### config.mk
export PLATFORM = asap7
export DESIGN_NAME = exec_muldiv_seq
export DESIGN_NICKNAME = d
export VERILOG_FILES = /design/src/rtl/exec_muldiv_seq_pkg.sv /design/src/rtl/exec_muldiv_seq_step.sv /design/src/rtl/exec_muldiv_seq.sv
export SDC_FILE = /design/constraint.sdc
export NUM_CORES = 1
export LEC_CHECK = 0
export ABC_AREA = 0
export ABC_CLOCK_PERIOD_IN_PS = 730
export BUFFER_PORTS_ARGS = -buffer_cell BUFx2_ASAP7_75t_R
export CORE_ASPECT_RATIO = 1.25
export CORE_MARGIN = 2.5
export CORE_UTILIZATION = 50
export CORNER = BC
export DETAILED_ROUTE_END_ITERATION = 8
export PLACE_DENSITY = 0.77
export SLEW_MARGIN = 20
export SYNTH_ARGS = -nofsm -noshare
export SYNTH_HDL_FRONTEND = slang
export SYNTH_SLANG_ARGS = --single-unit
export TNS_END_PERCENT = 5
### constraint.sdc
# times in ps, capacitances in fF
create_clock -name clk -period 730 [get_ports clk]
set_input_delay 36.5 -clock clk [delete_from_list [all_inputs] [get_ports clk]]
set_output_delay 36.5 -clock clk [all_outputs]
set_load 0.5 [all_outputs]
### src/rtl/exec_muldiv_seq_pkg.sv
// -----------------------------------------------------------------------------
// exec_muldiv_seq_pkg
//
// Shared definitions for the sequential multiply/divide execution unit:
//   - `REG_SIZE / `REG_ADDR  : default datapath width and register-address width
//   - muldiv_op_e            : operation codes carried on the 2-bit op port
//   - muldiv_state_e         : FSM state encodings (IDLE, RUN, DONE)
//   - op_is_signed/op_is_div : small decode helpers used by the top and step
//
// Optional feature macro: MULDIV_DIV_EN (enables the divider datapath).
// -----------------------------------------------------------------------------
`ifndef REG_SIZE
`define REG_SIZE 32
`endif

`ifndef REG_ADDR
`define REG_ADDR 5
`endif

package exec_muldiv_seq_pkg;

   typedef enum logic [1:0] {
      MULDIV_MULT  = 2'd0,
      MULDIV_MULTU = 2'd1,
      MULDIV_DIV   = 2'd2,
      MULDIV_DIVU  = 2'd3
   } muldiv_op_e;

   typedef enum logic [1:0] {
      ST_IDLE = 2'd0,
      ST_RUN  = 2'd1,
      ST_DONE = 2'd2
   } muldiv_state_e;

   // Signed ops need operand magnitudes and a sign fix-up at the end.
   function automatic logic op_is_signed(input muldiv_op_e op);
      return (op == MULDIV_MULT) || (op == MULDIV_DIV);
   endfunction

   // Both divide codes have the upper op bit set.
   function automatic logic op_is_div(input muldiv_op_e op);
      return op[1];
   endfunction

endpackage

### src/rtl/exec_muldiv_seq_step.sv
// -----------------------------------------------------------------------------
// muldiv_step
//
// Purely combinational single radix-2 iteration of the multiply/divide unit.
//   Multiply : shift-add. {acc_hi,acc_lo} holds {partial product, multiplier};
//              when the multiplier LSB is set the multiplicand is added into
//              the upper half, then the whole pair shifts right by one.
//   Divide   : restoring. acc_hi holds the partial remainder, acc_lo the
//              dividend being shifted out / quotient being shifted in.
//
// Ports:
//   is_div   in  select divide step (only present with MULDIV_DIV_EN)
//   acc_hi   in  upper accumulator (partial product / remainder)
//   acc_lo   in  lower accumulator (multiplier / dividend->quotient)
//   operand  in  multiplicand or divisor magnitude
//   next_hi  out updated upper accumulator
//   next_lo  out updated lower accumulator
//
// Optional feature macro: MULDIV_DIV_EN (without it only the multiply step
// exists).
// -----------------------------------------------------------------------------
module muldiv_step
   import exec_muldiv_seq_pkg::*;
#(
   parameter int WIDTH = `REG_SIZE
)
(
`ifdef MULDIV_DIV_EN
   input  logic             is_div,
`endif
   input  logic [WIDTH-1:0] acc_hi,
   input  logic [WIDTH-1:0] acc_lo,
   input  logic [WIDTH-1:0] operand,
   output logic [WIDTH-1:0] next_hi,
   output logic [WIDTH-1:0] next_lo
);

   logic [WIDTH:0] add_sum;
`ifdef MULDIV_DIV_EN
   logic [WIDTH:0] rem_shift;
`endif

   // One iteration. The multiply carry out of the add becomes the new MSB of
   // the upper half, so no product bit is lost during the right shift. The
   // divide path compares the shifted remainder against the divisor and only
   // subtracts (and records a quotient 1) when it fits.
   always_comb begin
      add_sum = {1'b0, acc_hi} + (acc_lo[0] ? {1'b0, operand} : '0);
      next_hi = add_sum[WIDTH:1];
      next_lo = {add_sum[0], acc_lo[WIDTH-1:1]};
`ifdef MULDIV_DIV_EN
      rem_shift = {acc_hi, acc_lo[WIDTH-1]};
      if (is_div) begin
         if (rem_shift >= {1'b0, operand}) begin
            next_hi = rem_shift[WIDTH-1:0] - operand;
            next_lo = {acc_lo[WIDTH-2:0], 1'b1};
         end else begin
            next_hi = rem_shift[WIDTH-1:0];
            next_lo = {acc_lo[WIDTH-2:0], 1'b0};
         end
      end
`endif
   end

endmodule

### src/rtl/exec_muldiv_seq.sv
// -----------------------------------------------------------------------------
// exec_muldiv_seq
//
// Sequential (one bit per cycle) multiply/divide unit for the execute stage.
// An accepted start latches the operation, operand magnitudes and signs, then
// runs WIDTH iterations of muldiv_step; the final iteration lands the
// sign-corrected result and pulses done/regwrite_out for one cycle.
//
// Ports:
//   clk           in  clock, everything on posedge
//   rst_n         in  synchronous active-low reset
//   start         in  operation request (honoured in IDLE and DONE)
//   op            in  0 MULT, 1 MULTU, 2 DIV, 3 DIVU
//   src1, src2    in  operands (multiplicand/multiplier or dividend/divisor)
//   wreg_in       in  destination register address
//   flush         in  pipeline kill, forces IDLE, wins over start
//   busy          out state != IDLE
//   stall         out state == RUN
//   done          out one-cycle completion pulse
//   illegal       out DIV/DIVU issued while the divider is compiled out
//   result_lo/hi  out product low/high or quotient/remainder, held until next
//                     completion
//   wreg_out      out destination of the completed operation
//   regwrite_out  out write-back enable for the completed operation
//
// Optional feature macro: MULDIV_DIV_EN. When undefined the divider is absent
// and a DIV/DIVU request completes in one edge flagged illegal with zero
// results and no write-back.
// -----------------------------------------------------------------------------
module exec_muldiv_seq
   import exec_muldiv_seq_pkg::*;
#(
   parameter int WIDTH = `REG_SIZE
)
(
   input  logic                 clk,
   input  logic                 rst_n,
   input  logic                 start,
   input  logic [1:0]           op,
   input  logic [WIDTH-1:0]     src1,
   input  logic [WIDTH-1:0]     src2,
   input  logic [`REG_ADDR-1:0] wreg_in,
   input  logic                 flush,
   output logic                 busy,
   output logic                 stall,
   output logic                 done,
   output logic                 illegal,
   output logic [WIDTH-1:0]     result_lo,
   output logic [WIDTH-1:0]     result_hi,
   output logic [`REG_ADDR-1:0] wreg_out,
   output logic                 regwrite_out
);

   localparam int CNT_W = $clog2(WIDTH + 1);

   muldiv_state_e        state;
   muldiv_op_e           op_r;
   muldiv_op_e           op_in;
   logic                 sign_a;
   logic                 sign_b;
   logic [WIDTH-1:0]     mag_b;
   logic [WIDTH-1:0]     acc_hi;
   logic [WIDTH-1:0]     acc_lo;
   logic [WIDTH-1:0]     step_hi;
   logic [WIDTH-1:0]     step_lo;
   logic [WIDTH-1:0]     fix_hi;
   logic [WIDTH-1:0]     fix_lo;
   logic [2*WIDTH-1:0]   prod_neg;
   logic [CNT_W-1:0]     cnt;
   logic [`REG_ADDR-1:0] wreg_r;
   logic                 launch;
   logic                 illegal_op;
   logic                 in_sign_a;
   logic                 in_sign_b;
   logic [WIDTH-1:0]     in_mag_a;
   logic [WIDTH-1:0]     in_mag_b;

   // Status flags come straight from the registered state.
   assign busy  = (state != ST_IDLE);
   assign stall = (state == ST_RUN);

   // A new request is accepted whenever no iteration is in flight; start
   // during RUN is simply not looked at.
   assign op_in  = muldiv_op_e'(op);
   assign launch = start && (state != ST_RUN);

   // Signed ops iterate on magnitudes; the signs are remembered for the
   // fix-up. Negating the most-negative value gives the same bit pattern,
   // which is exactly its unsigned magnitude.
   assign in_sign_a = op_is_signed(op_in) & src1[WIDTH-1];
   assign in_sign_b = op_is_signed(op_in) & src2[WIDTH-1];
   assign in_mag_a  = in_sign_a ? -src1 : src1;
   assign in_mag_b  = in_sign_b ? -src2 : src2;

`ifdef MULDIV_DIV_EN
   assign illegal_op = 1'b0;
`else
   assign illegal_op = op_is_div(op_in);
`endif

   muldiv_step #(
      .WIDTH   (WIDTH)
   ) u_step (
`ifdef MULDIV_DIV_EN
      .is_div  (op_is_div(op_r)),
`endif
      .acc_hi  (acc_hi),
      .acc_lo  (acc_lo),
      .operand (mag_b),
      .next_hi (step_hi),
      .next_lo (step_lo)
   );

   // Sign fix-up applied to the output of the final iteration. A signed
   // product is negated as one double-width value. For signed divide the
   // quotient takes the XOR of the signs and the remainder the dividend sign;
   // divide by zero returns all ones and the original dividend instead.
   // Most-negative / -1 needs no special case: the magnitude quotient is
   // 2^(WIDTH-1), whose negation is the same pattern, with zero remainder.
   always_comb begin
      fix_hi   = step_hi;
      fix_lo   = step_lo;
      prod_neg = -{step_hi, step_lo};
      case (op_r)
         MULDIV_MULT: begin
            if (sign_a ^ sign_b) begin
               {fix_hi, fix_lo} = prod_neg;
            end
         end
`ifdef MULDIV_DIV_EN
         MULDIV_DIV: begin
            fix_hi = sign_a ? -step_hi : step_hi;
            if (mag_b == '0) begin
               fix_lo = '1;
            end else begin
               fix_lo = (sign_a ^ sign_b) ? -step_lo : step_lo;
            end
         end
`endif
         default: begin
         end
      endcase
   end

   // Control FSM and datapath registers. Reset beats flush, flush beats any
   // start, and an accepted start either begins iterating or, for a divide
   // with the divider compiled out, completes immediately as illegal. The
   // edge that performs iteration WIDTH loads the results and raises done.
   always_ff @(posedge clk) begin
      if (!rst_n) begin
         state        <= ST_IDLE;
         op_r         <= MULDIV_MULT;
         sign_a       <= 1'b0;
         sign_b       <= 1'b0;
         mag_b        <= '0;
         acc_hi       <= '0;
         acc_lo       <= '0;
         cnt          <= '0;
         wreg_r       <= '0;
         done         <= 1'b0;
         illegal      <= 1'b0;
         regwrite_out <= 1'b0;
         result_lo    <= '0;
         result_hi    <= '0;
         wreg_out     <= '0;
      end else begin
         done         <= 1'b0;
         illegal      <= 1'b0;
         regwrite_out <= 1'b0;
         if (flush) begin
            state <= ST_IDLE;
         end else if (launch) begin
            op_r   <= op_in;
            sign_a <= in_sign_a;
            sign_b <= in_sign_b;
            mag_b  <= in_mag_b;
            acc_hi <= '0;
            acc_lo <= in_mag_a;
            cnt    <= '0;
            wreg_r <= wreg_in;
            if (illegal_op) begin
               state     <= ST_DONE;
               done      <= 1'b1;
               illegal   <= 1'b1;
               result_lo <= '0;
               result_hi <= '0;
               wreg_out  <= wreg_in;
            end else begin
               state <= ST_RUN;
            end
         end else if (state == ST_RUN) begin
            acc_hi <= step_hi;
            acc_lo <= step_lo;
            cnt    <= cnt + 1'b1;
            if (cnt == CNT_W'(WIDTH - 1)) begin
               state        <= ST_DONE;
               done         <= 1'b1;
               regwrite_out <= 1'b1;
               result_lo    <= fix_lo;
               result_hi    <= fix_hi;
               wreg_out     <= wreg_r;
            end
         end else begin
            state <= ST_IDLE;
         end
      end
   end

endmodule

==> results of run 1 <==
[critical path, stage by stage, from the launching register on]
cell and delay, ps:
DFFHQNx3 107, NOR3x1 41, FAx1 46, OA21x2 25
OA21x2 16, AO21x1 33, AO221x1 46, AND3x1 27
OR5x1 18, AND5x1 38, NOR2x1 24, AO31x2 21
OA211x2 27, XOR2x2 25, AO32x1 17
[final cells by class]
class                   instances  area (sq um)
flip-flops and latches        185          54.0
fillers                      2152           191
well taps                     170          4.96
clock buffers                  23          7.29
clock inverters                 8          1.98
inverters                     151          6.60
repair buffers                209          15.5
multi-input cells            1268           144
[state kept, by name, indices dropped and copies added (netlist names)]
register      cells
result_lo        32
illegal           1
result_hi        32
cnt               6
done              1
sign_b            1
sign_a            1
wreg_out          5
state             2
wreg_r            5
acc_lo           32
op_r              2
regwrite_out      1
mag_b            32
acc_hi           32
[how the worst min path moves through the flow]
stage          slack [ps]           to  cells past startpoint
2_1_floorplan          37      op_r[0]                      1
3_3_place_gp           40  wreg_out[2]                      1
3_5_place_dp           40  wreg_out[0]                      1
4_1_cts                 1    mag_b[19]                      3
5_1_grt             0.005     mag_b[9]                      3
6_report               -1    mag_b[25]                      4
[per-stage QoR]
step / std cells / util, % / worst slack [ps]
2_1_floorplan: 1752 / - / 199
3_3_place_gp: 1928 / 52.0 / 212
3_5_place_dp: 1928 / 52.0 / 207
4_1_cts: 1992 / 54.7 / 202
5_1_grt: 2014 / 55.2 / 187
6_report: 2014 / 55.2 / 193
[cells by family after synthesis]
family | after synthesis | share of synthesized area, %
xor gates and xnor gates | 169 | 12.6
adders and majority gates | 5 | 0.338
buffers and inverters | 299 | 8.11
AOI/OAI and AO/OA | 532 | 29.3
DFF | 185 | 25.0
and+or+nand+nor | 562 | 24.6
[placed cells by master, fill, tap and decap left out, types with 10 or more instances in the layout]
master / Yosys / layout
OR4x1: 40 / 40
DFFHQNx1: 185 / 184
AO221x1: 10 / 10
NAND3x1: 14 / 13
OA21x2: 129 / 129
BUFx16f: 0 / 16
AO21x1: 107 / 107
XOR2x2: 37 / 37
OR3x1: 73 / 73
OR2x2: 50 / 50
NAND2x1: 57 / 57
AND2x2: 122 / 122
OAI21x1: 28 / 28
AND4x1: 15 / 15
AND3x1: 65 / 65
XNOR2x2: 131 / 131
AND5x1: 10 / 10
OR5x1: 27 / 27
AOI21x1: 33 / 33
NOR2x1: 69 / 69
OA211x2: 38 / 38
AO32x1: 44 / 44
OAI22x1: 36 / 36
INVx1: 151 / 151
BUFx2: 144 / 201
AO22x1: 56 / 56
[what timing repair did]
item,in CTS,in global routing
hold buffers,33,20
endpoints found under the hold margin,29,20
setup buffers,0,0
[where the power goes]
| group | switching, mW | leakage [nW] | internal, mW | total, mW |
|---|---|---|---|---|
| clock | 0.183 | 8.18 | 0.303 | 0.486 |
| sequential | 0.0280 | 30.4 | 0.399 | 0.427 |
| combinational | 0.0957 | 122 | 0.109 | 0.205 |
| total | 0.307 | 160 | 0.812 | 1.12 |
[layer usage]
metal  vias up  global-route usage (%)  wire, um
M7           -                       0         0
M6           0                       0         0
M5           2                    2.92       220
M4         144                    2.76       448
M3         865                    21.3      2860
M2        9155                    17.0      1720
M1        6366                       -         -
==> flow_summary.yaml, run 1 <==
worst_setup_path:
  r2r-start: "acc_lo[0]"
  end_kind: "flip-flop"
  rr_worst_depth: 14
  crit_arrival_ps: 586
  critical_path_class: "reg2reg"
  timing.rr.end: "result_hi[30]"
  cp_max_fo: 66
  crit_required_ps: 779
  startpoint: "acc_lo[0]"
  crit_path_end: "result_hi[30]"
  cp-start-kind: "flip-flop"
  r2r_slack_ps: 193
power_and_ir_drop:
  p_total_mw: 1.12
  p_leak_nw: 160
  vdd_drop_max_mv: 2.73
  power.density_nw_per_um2: 4770
die:
  die_w_um: 23.6
  fp.dieArea_sq_um: 665
  rows: 85
  initial_utilization_pct: 50.7
  die_h_um: 28.2
  core_area_sq_um: 425
  io_pins: 149
clock_tree:
  htreeDepth: 4
  clk_root_buffer_cell: "BUFx8"
  cts_resized: 0
  path_clk_slew_ps: 14
  cts_tree: "done"
  cts_made_buffers: 17
  cts_max_path_buffers: 2
  cts.sinks: 185
  clk_latency_ps: 75
worst_hold_path:
  min_path_type: "in2reg"
  hold_start: "src2[25]"
sta:
  setup_viol: 0
  finClkSkew_ps: 21.0
  finalCritPeriodShare_pct: 73.5
  relSlewSlack_pct: 18.6
  rsz0062_at_grt: "no"
  hold_violations: 1
  tightest_slew_ps: 260
  fin_tns_setup_ps: 0
  period_minus_slack_ps: 537
  drv_slew: 0
  hold_slack_ps: -1.24
  fmax_mhz: 1860
place:
  io_buffers: 148
  place_area_sq_um: 221
  place_congestion: 0.587
  dp_hpwl_um: 3950
logic_synthesis:
  async_reset_ff_share_pct: 0
  synth_area_leader_cell: "DFFHQNx1"
  ys_types: 45
  synth_top_area_share_pct: 25.0
  synth.area.top_cells: "DFFHQNx1, XNOR2x2, OA21x2"
  synth_warnings: 1
  syn_nets: 1828
  avgSynthCellArea_sq_um: 0.123
  yosysMostFrequentCell: "DFFHQNx1"
  synth_cells: 1752
  synthTopCellsByCount: "DFFHQNx1, INVx1, BUFx2, XNOR2x2, OA21x2"
  ys_seq_elements: 185
  synthFlopType: "DFFHQNx1"
  ys_seq_area_share_pct: 25.0
  synth_area_sq_um: 215
route:
  viasPerCell: 8.21
  postRouteAntennaNets: 0
  wl_per_cell_um: 2.61
  via_count: 16532
  dr.pass1.iters: 4
  drc_errors: 0
  wl_um: 5250
  drt-initial-drc-count: 378
global_routing:
  grt_pass1_wl_um: 7890
  grt_pass1_vias: 14947
  grt.overflow.total: 0
  grt_start_max_net_pins: 82
  grtUsageTotal_pct: 9.16
layout:
  design_area_sq_um: 234
  area_growth_pct: 8.85
  diodes: 0
  num-nets-final: 1908
  drive_gt1_share_pct: 43.7
job:
  maxCapViolCount: 0
run_status:
  violations: "hold timing"
  status: "finished, violations left"
No activity file was read; power rests on OpenSTA's default activity.
==> inputs of run 2 (changes only) <==
- ABC_AREA: 0 -> 1
- ABC_CLOCK_PERIOD_IN_PS: 730 -> 510
- PLACE_DENSITY: 0.77 -> 0.76
- clock period: 730 -> 510 ps (I/O delays scaled with it)
==> run 2 against run 1 <==
Compared with the run above: cell count increased by 23%; the flow now finishes without violations; die area increased by 7.0%; utilization increased by 2.2 points; via count increased by 8.7%; first-iteration DRC count decreased by 18%; fmax increased by 21%; count of clock-buffer cells in the layout unchanged; sequential power increased by 39%; combinational power increased by 75%; flip-flop and latch count unchanged.
==> flow_summary.yaml, run 2 <==
run_status:
  status: "finished clean"
die:
  initial_utilization_pct: 51.1
  die_w_um: 24.4
  die_h_um: 29.2
  io_pins: 149
  rows: 88
  core_area_sq_um: 458
  fp.dieArea_sq_um: 711
sta:
  relSlewSlack_pct: 47.3
  drv_slew: 0
  finalCritPeriodShare_pct: 87.2
  rsz0062_at_grt: "no"
  hold_slack_ps: 1.42
  fin_ws_ps: 65.0
  finClkSkew_ps: 17.8
  fmax_mhz: 2250
  hold_violations: 0
  fin_tns_setup_ps: 0
  tightest_slew_ps: 169
  period_minus_slack_ps: 445
  setup_viol: 0
route:
  viasPerCell: 7.24
  via_count: 17965
  drc_errors: 0
  dr.pass1.iters: 4
  drt-initial-drc-count: 310
  postRouteAntennaNets: 0
  wl_per_cell_um: 2.41
  wl_um: 5990
power_and_ir_drop:
  switchingPower_mw: 0.479
  sw_frac_of_total_pct: 29.5
  p_clk_share_pct: 41.2
  vdd_drop_max_mv: 3.94
  p_leak_nw: 174
  power.density_nw_per_um2: 6170
  p_int_mw: 1.14
  comb_power_share_pct: 22.1
  seqPwrFrac_pct: 36.7
worst_setup_path:
  crit_arrival_ps: 488
  crit_required_ps: 553
  cp_num_buf_inv: 3
  slowest_stage: "DFFHQNx2"
  startpoint: "acc_lo[0]"
  cp_top_family: "simple AND/OR/NAND/NOR gates"
  cp_max_fo: 12
  path_cells: "INVx2 -> NAND2x1 -> INVx1 -> FAx1 -> INVx1 -> NAND3x1 -> AOI21x1 -> OAI21x1 -> NAND2x1 -> XOR2x2 -> NAND2x1 -> OAI21x1 -> NAND2x1 -> NOR2x1 -> NAND2x1 -> NAND3x1 -> AOI21x1"
  crit_top_cell: "NAND2x1"
  cpPeakStageDelay_ps: 69
  cp-start-kind: "flip-flop"
  r2r-start: "acc_lo[0]"
  critical_path_class: "reg2reg"
  end_kind: "flip-flop"
clock_tree:
  cts.sinks: 185
  clk_latency_ps: 72
  cts_max_path_buffers: 2
  cts_hold_buf: 95
  cts_made_buffers: 17
  clk_root_buffer_cell: "BUFx8"
  htreeDepth: 4
  cts_tree: "done"
  path_clk_slew_ps: 13
  cts_resized: 0
  post-cts-setup-buffer-count: 0
logic_synthesis:
  avgSynthCellArea_sq_um: 0.113
  synthTopCellsByCount: "INVx1, NAND2x1, NOR2x1, DFFHQNx1, AOI21x1"
  ys_seq_elements: 185
  synth_area_leader_cell: "DFFHQNx1"
  synthFlopType: "DFFHQNx1"
  synth_area_sq_um: 234
  async_reset_ff_share_pct: 0
  synth_cells: 2070
  synth_warnings: 1
  ys_types: 38
  syn_nets: 2146
  yosysMostFrequentCell: "INVx1"
  ys_seq_area_share_pct: 23.0
  synth.area.top_cells: "DFFHQNx1, NAND2x1, AOI21x1"
  synth_top_area_share_pct: 23.0
place:
  place_congestion: 0.623
  io_buffers: 148
  dp_hpwl_um: 4750
  place_worst_setup_slack_ps: 84.8
layout:
  drive_gt1_share_pct: 29.4
  mostFrequentLayoutCells: "INVx1, NAND2x1, BUFx2"
  diodes: 0
  multi_input_area_sq_um: 159
  fillCellCount: 2403
  regArea_sq_um: 54.0
  area_growth_pct: 12.2
  final_common_cell: "INVx1"
  num-nets-final: 2370
global_routing:
  top_usage_layer: "M3"
  grt_pass1_vias: 16952
  grt_start_max_net_pins: 78
  grtUsageTotal_pct: 9.99
  grtUsagem3_pct: 23.5
  grt.overflow.total: 0
  grt_use_m2_pct: 18.3
  grt_pass1_wl_um: 9040
  use_m4_pct: 2.70
worst_hold_path:
  min_path_type: "in2reg"
  hold_start: "src1[20]"
job:
  maxCapViolCount: 0
[run 2: cell count changes in the layout (fill, tap and decap cells not counted), moves of 61 or more]
| cell | previous run | this run |
|---|---|---|
| OA21x2 | 129 | 56 |
| NAND2x1 | 57 | 263 |
| AOI21x1 | 33 | 171 |
| BUFx2 | 201 | 263 |
| OR3x1 | 73 | 0 |
| XOR2x2 | 37 | 124 |
| OAI21x1 | 28 | 118 |
| XNOR2x2 | 131 | 8 |
| NOR2x1 | 69 | 194 |
| INVx1 | 151 | 326 |
| AO21x1 | 107 | 168 |
[run 2: metrics by stage]
step                cells  util [%]  area, sq um  total power [mW]
floorplan            2070         -          234             0.895
global placement     2335      53.6          246             0.945
detailed placement   2335      53.6          246             0.947
CTS                  2462      56.9          261              1.62
global route         2483      57.3          263              1.66
finish               2483      57.3          263              1.62
[run 2: power groups by stage]
stage               Combinational [mW]  Sequential [mW]  Clock [mW]
finish                           0.358            0.595       0.669
global route                     0.372            0.595       0.689
CTS                              0.353            0.595       0.669
detailed placement               0.336            0.611           0
global placement                 0.334            0.611           0
floorplan                        0.288            0.607           0
[run 2: worst paths after layout]
kind	depth (start not counted)	to	slack, ps
setup / recovery	17	result_hi[21]	65
hold / removal	4	acc_lo[20]	1
setup reg to reg	17	result_hi[21]	65
hold reg to reg	1	mag_b[5]	37
[run 2: cell families (layout without fill, tap and decap cells)]
| logic type | count (synthesis) | count (layout) | share of synthesized area (%) |
|---|---|---|---|
| simple gates | 752 | 752 | 31.4 |
| compound gates | 586 | 586 | 27.3 |
| buf+inv | 412 | 649 | 8.94 |
| flops | 185 | 185 | 23.0 |
| xor+xnor | 134 | 134 | 9.19 |
| fa+ha+maj | 1 | 1 | 0.0872 |
[run 2: cell type report]
| class | count | area share [%] |
|---|---|---|
| timing repair buffer | 280 | 8.00 |
| inverter | 337 | 5.69 |
| sequential | 185 | 20.5 |
| clock buffer | 23 | 2.70 |
| clock inverter | 9 | 0.466 |
| multi-input combinational | 1473 | 60.6 |
| tap | 176 | 1.95 |
[run 2: layer usage]
layer  share of wire, %  routed length, um  vias up
M6                    0                  0        0
M5                  4.6                274        0
M4                  9.0                541      165
M3                   56               3340      925
M2                   31               1830     9764
M1                    -                  -     7111
M7                    0                  0        -
[run 2: tightest hold or removal path, stage by stage]
cell	delay, ps
BUFx2	14
XOR2x2	17
AO21x1	14
AOI21x1	7
==> inputs of run 3 (changes only) <==
- ABC_AREA: 1 -> not set
- PLACE_DENSITY: 0.76 -> 0.77
==> run 3 against run 2 <==
Compared with the run above: global-route usage is 0.72 points lower; count of clock-buffer cells in the layout is the same; flip-flop and latch count is the same; clock power decreased by 7.0%; design area down 10%; sequential share of layout area grew 2.4 points; wire length down 12%; highest routed layer is now M7; clock skew fell by 11 ps; fmax fell by 3.9%; die area shrank 6.5%; first-iteration DRC count rose by 56%; sequential power increased by 2%.
==> flow_summary.yaml, run 3 (same netlist as run 1, synthesis figures left out) <==
place:
  placed_cells: 1932
  dp_hpwl_um: 3990
  place_congestion: 0.597
  io_buffers: 148
sta:
  finalCritPeriodShare_pct: 90.8
  tightest_slew_ps: 221
  relSlewSlack_pct: 31.0
  drv_slew: 0
  setup_viol: 0
  fin_tns_setup_ps: 0
  finClkSkew_ps: 7.17
  period_minus_slack_ps: 463
  fmax_mhz: 2160
  hold_violations: 0
  rsz0062_at_grt: "no"
layout:
  fillCellCount: 2177
  drive_gt1_share_pct: 44.4
  multi_input_area_sq_um: 144
  regArea_sq_um: 54.0
  instances_no_fill: 2038
  mostFrequentLayoutCells: "BUFx2, DFFHQNx1, INVx1"
  num-nets-final: 1932
  final_common_cell: "BUFx2"
  diodes: 0
  area_growth_pct: 9.15
die:
  initial_utilization_pct: 50.7
  die_h_um: 28.2
  io_pins: 149
  core_area_sq_um: 425
  fp.dieArea_sq_um: 665
  die_w_um: 23.6
  rows: 85
route:
  wl_m3_um: 2890
  postRouteAntennaNets: 0
  drc_errors: 0
  via_count: 16698
  m4WireLength_um: 467
  wl_um: 5280
  drt-initial-drc-count: 484
  viasPerCell: 8.19
  wl_per_cell_um: 2.59
  wl_m2_um: 1710
  dr.pass1.iters: 4
power_and_ir_drop:
  p_clk_share_pct: 40.6
  p_leak_nw: 161
  sw_frac_of_total_pct: 28.3
  vdd_drop_max_mv: 3.53
  switchingPower_mw: 0.433
  power.density_nw_per_um2: 6520
  p_int_mw: 1.10
  comb_power_share_pct: 19.7
  seqPwrFrac_pct: 39.7
clock_tree:
  cts_tree: "done"
  clk_root_buffer_cell: "BUFx8"
  clk_latency_ps: 64
  cts_max_path_buffers: 2
  cts.sinks: 185
  cts_made_buffers: 17
  cts_resized: 0
  htreeDepth: 4
  post-cts-setup-buffer-count: 0
  path_clk_slew_ps: 11
global_routing:
  grtUsageTotal_pct: 9.27
  grt_pass1_vias: 15006
  grt_start_max_net_pins: 88
  grt_pass1_wl_um: 8000
  grt.overflow.total: 0
worst_setup_path:
  end_kind: "flip-flop"
  critical_path_class: "reg2reg"
  crit_required_ps: 561
  cp-start-kind: "flip-flop"
  cp_max_fo: 17
  crit_arrival_ps: 514
worst_hold_path:
  min_path_type: "in2reg"
job:
  maxCapViolCount: 0
run_status:
  status: "finished clean"
[run 3: worst paths after layout]
path | from | endpoint | slack [ps] | cells after the start
worst max-delay path | acc_lo[0] | result_hi[31] | 47 | 14
worst min-delay path | src2[14] | mag_b[15] | 4 | 4
worst max register to register | acc_lo[0] | result_hi[31] | 47 | 14
worst min register to register | wreg_out[3] | wreg_out[3] | 41 | 1
[run 3: critical path, cell delays in order (launching register included)]
cell      delay, ps
DFFHQNx3         70
NOR3x1           27
FAx1             37
AO21x1           23
AO221x1          24
AO21x1           33
AO221x1          43
AND3x1           22
OR5x1            32
AND5x1           25
NOR2x1           22
AND5x1           32
OA21x2           17
XOR2x2           24
AO32x1           17
[run 3: routing by layer]
metal | up-vias | share of wire [%] | track usage [%]
M7 | - | 0.076 | 0
M5 | 4 | 4.1 | 2.99
M4 | 151 | 8.8 | 2.55
M1 | 6415 | - | -
M3 | 958 | 55 | 21.3
M2 | 9168 | 32 | 17.6
M6 | 2 | 0 | 0
[run 3: cell type report]
class | count | share of cell area [%]
Multi-Input combinational cell | 1268 | 61.3
Sequential cell | 185 | 23.0
Timing Repair Buffer | 233 | 7.39
Inverter | 151 | 2.81
Clock buffer | 23 | 2.70
Tap cell | 170 | 2.11
Clock inverter | 8 | 0.738
[run 3: stage by stage]
stage | area, sq um | total power [mW] | hold WS, ps | setup WS [ps] | util, %
floorplan | 215 | 0.871 | 28.1 | 4.28 | -
global placement | 222 | 0.909 | 40.5 | 57.5 | 52.1
detailed placement | 222 | 0.912 | 40.1 | 51.0 | 52.1
CTS | 235 | 1.54 | 0.138 | 50.9 | 55.3
global route | 235 | 1.57 | 2.03 | 35.7 | 55.3
finish | 235 | 1.53 | 4.09 | 47.1 | 55.3
[run 3: what timing repair did]
item / 4_1_cts / 5_1_grt
endpoints found under the setup margin: 0 / 0
endpoints found under the hold margin: 50 / 0
hold buffers: 75 / 0
[run 3: power groups by stage]
stage          logic (mW)  registers (mW)  clock network [mW]
2_1_floorplan       0.268           0.603                   0
3_3_place_gp        0.285           0.624                   0
3_5_place_dp        0.287           0.624                   0
4_1_cts             0.301           0.608               0.627
5_1_grt             0.313           0.609               0.643
6_report            0.302           0.608               0.622
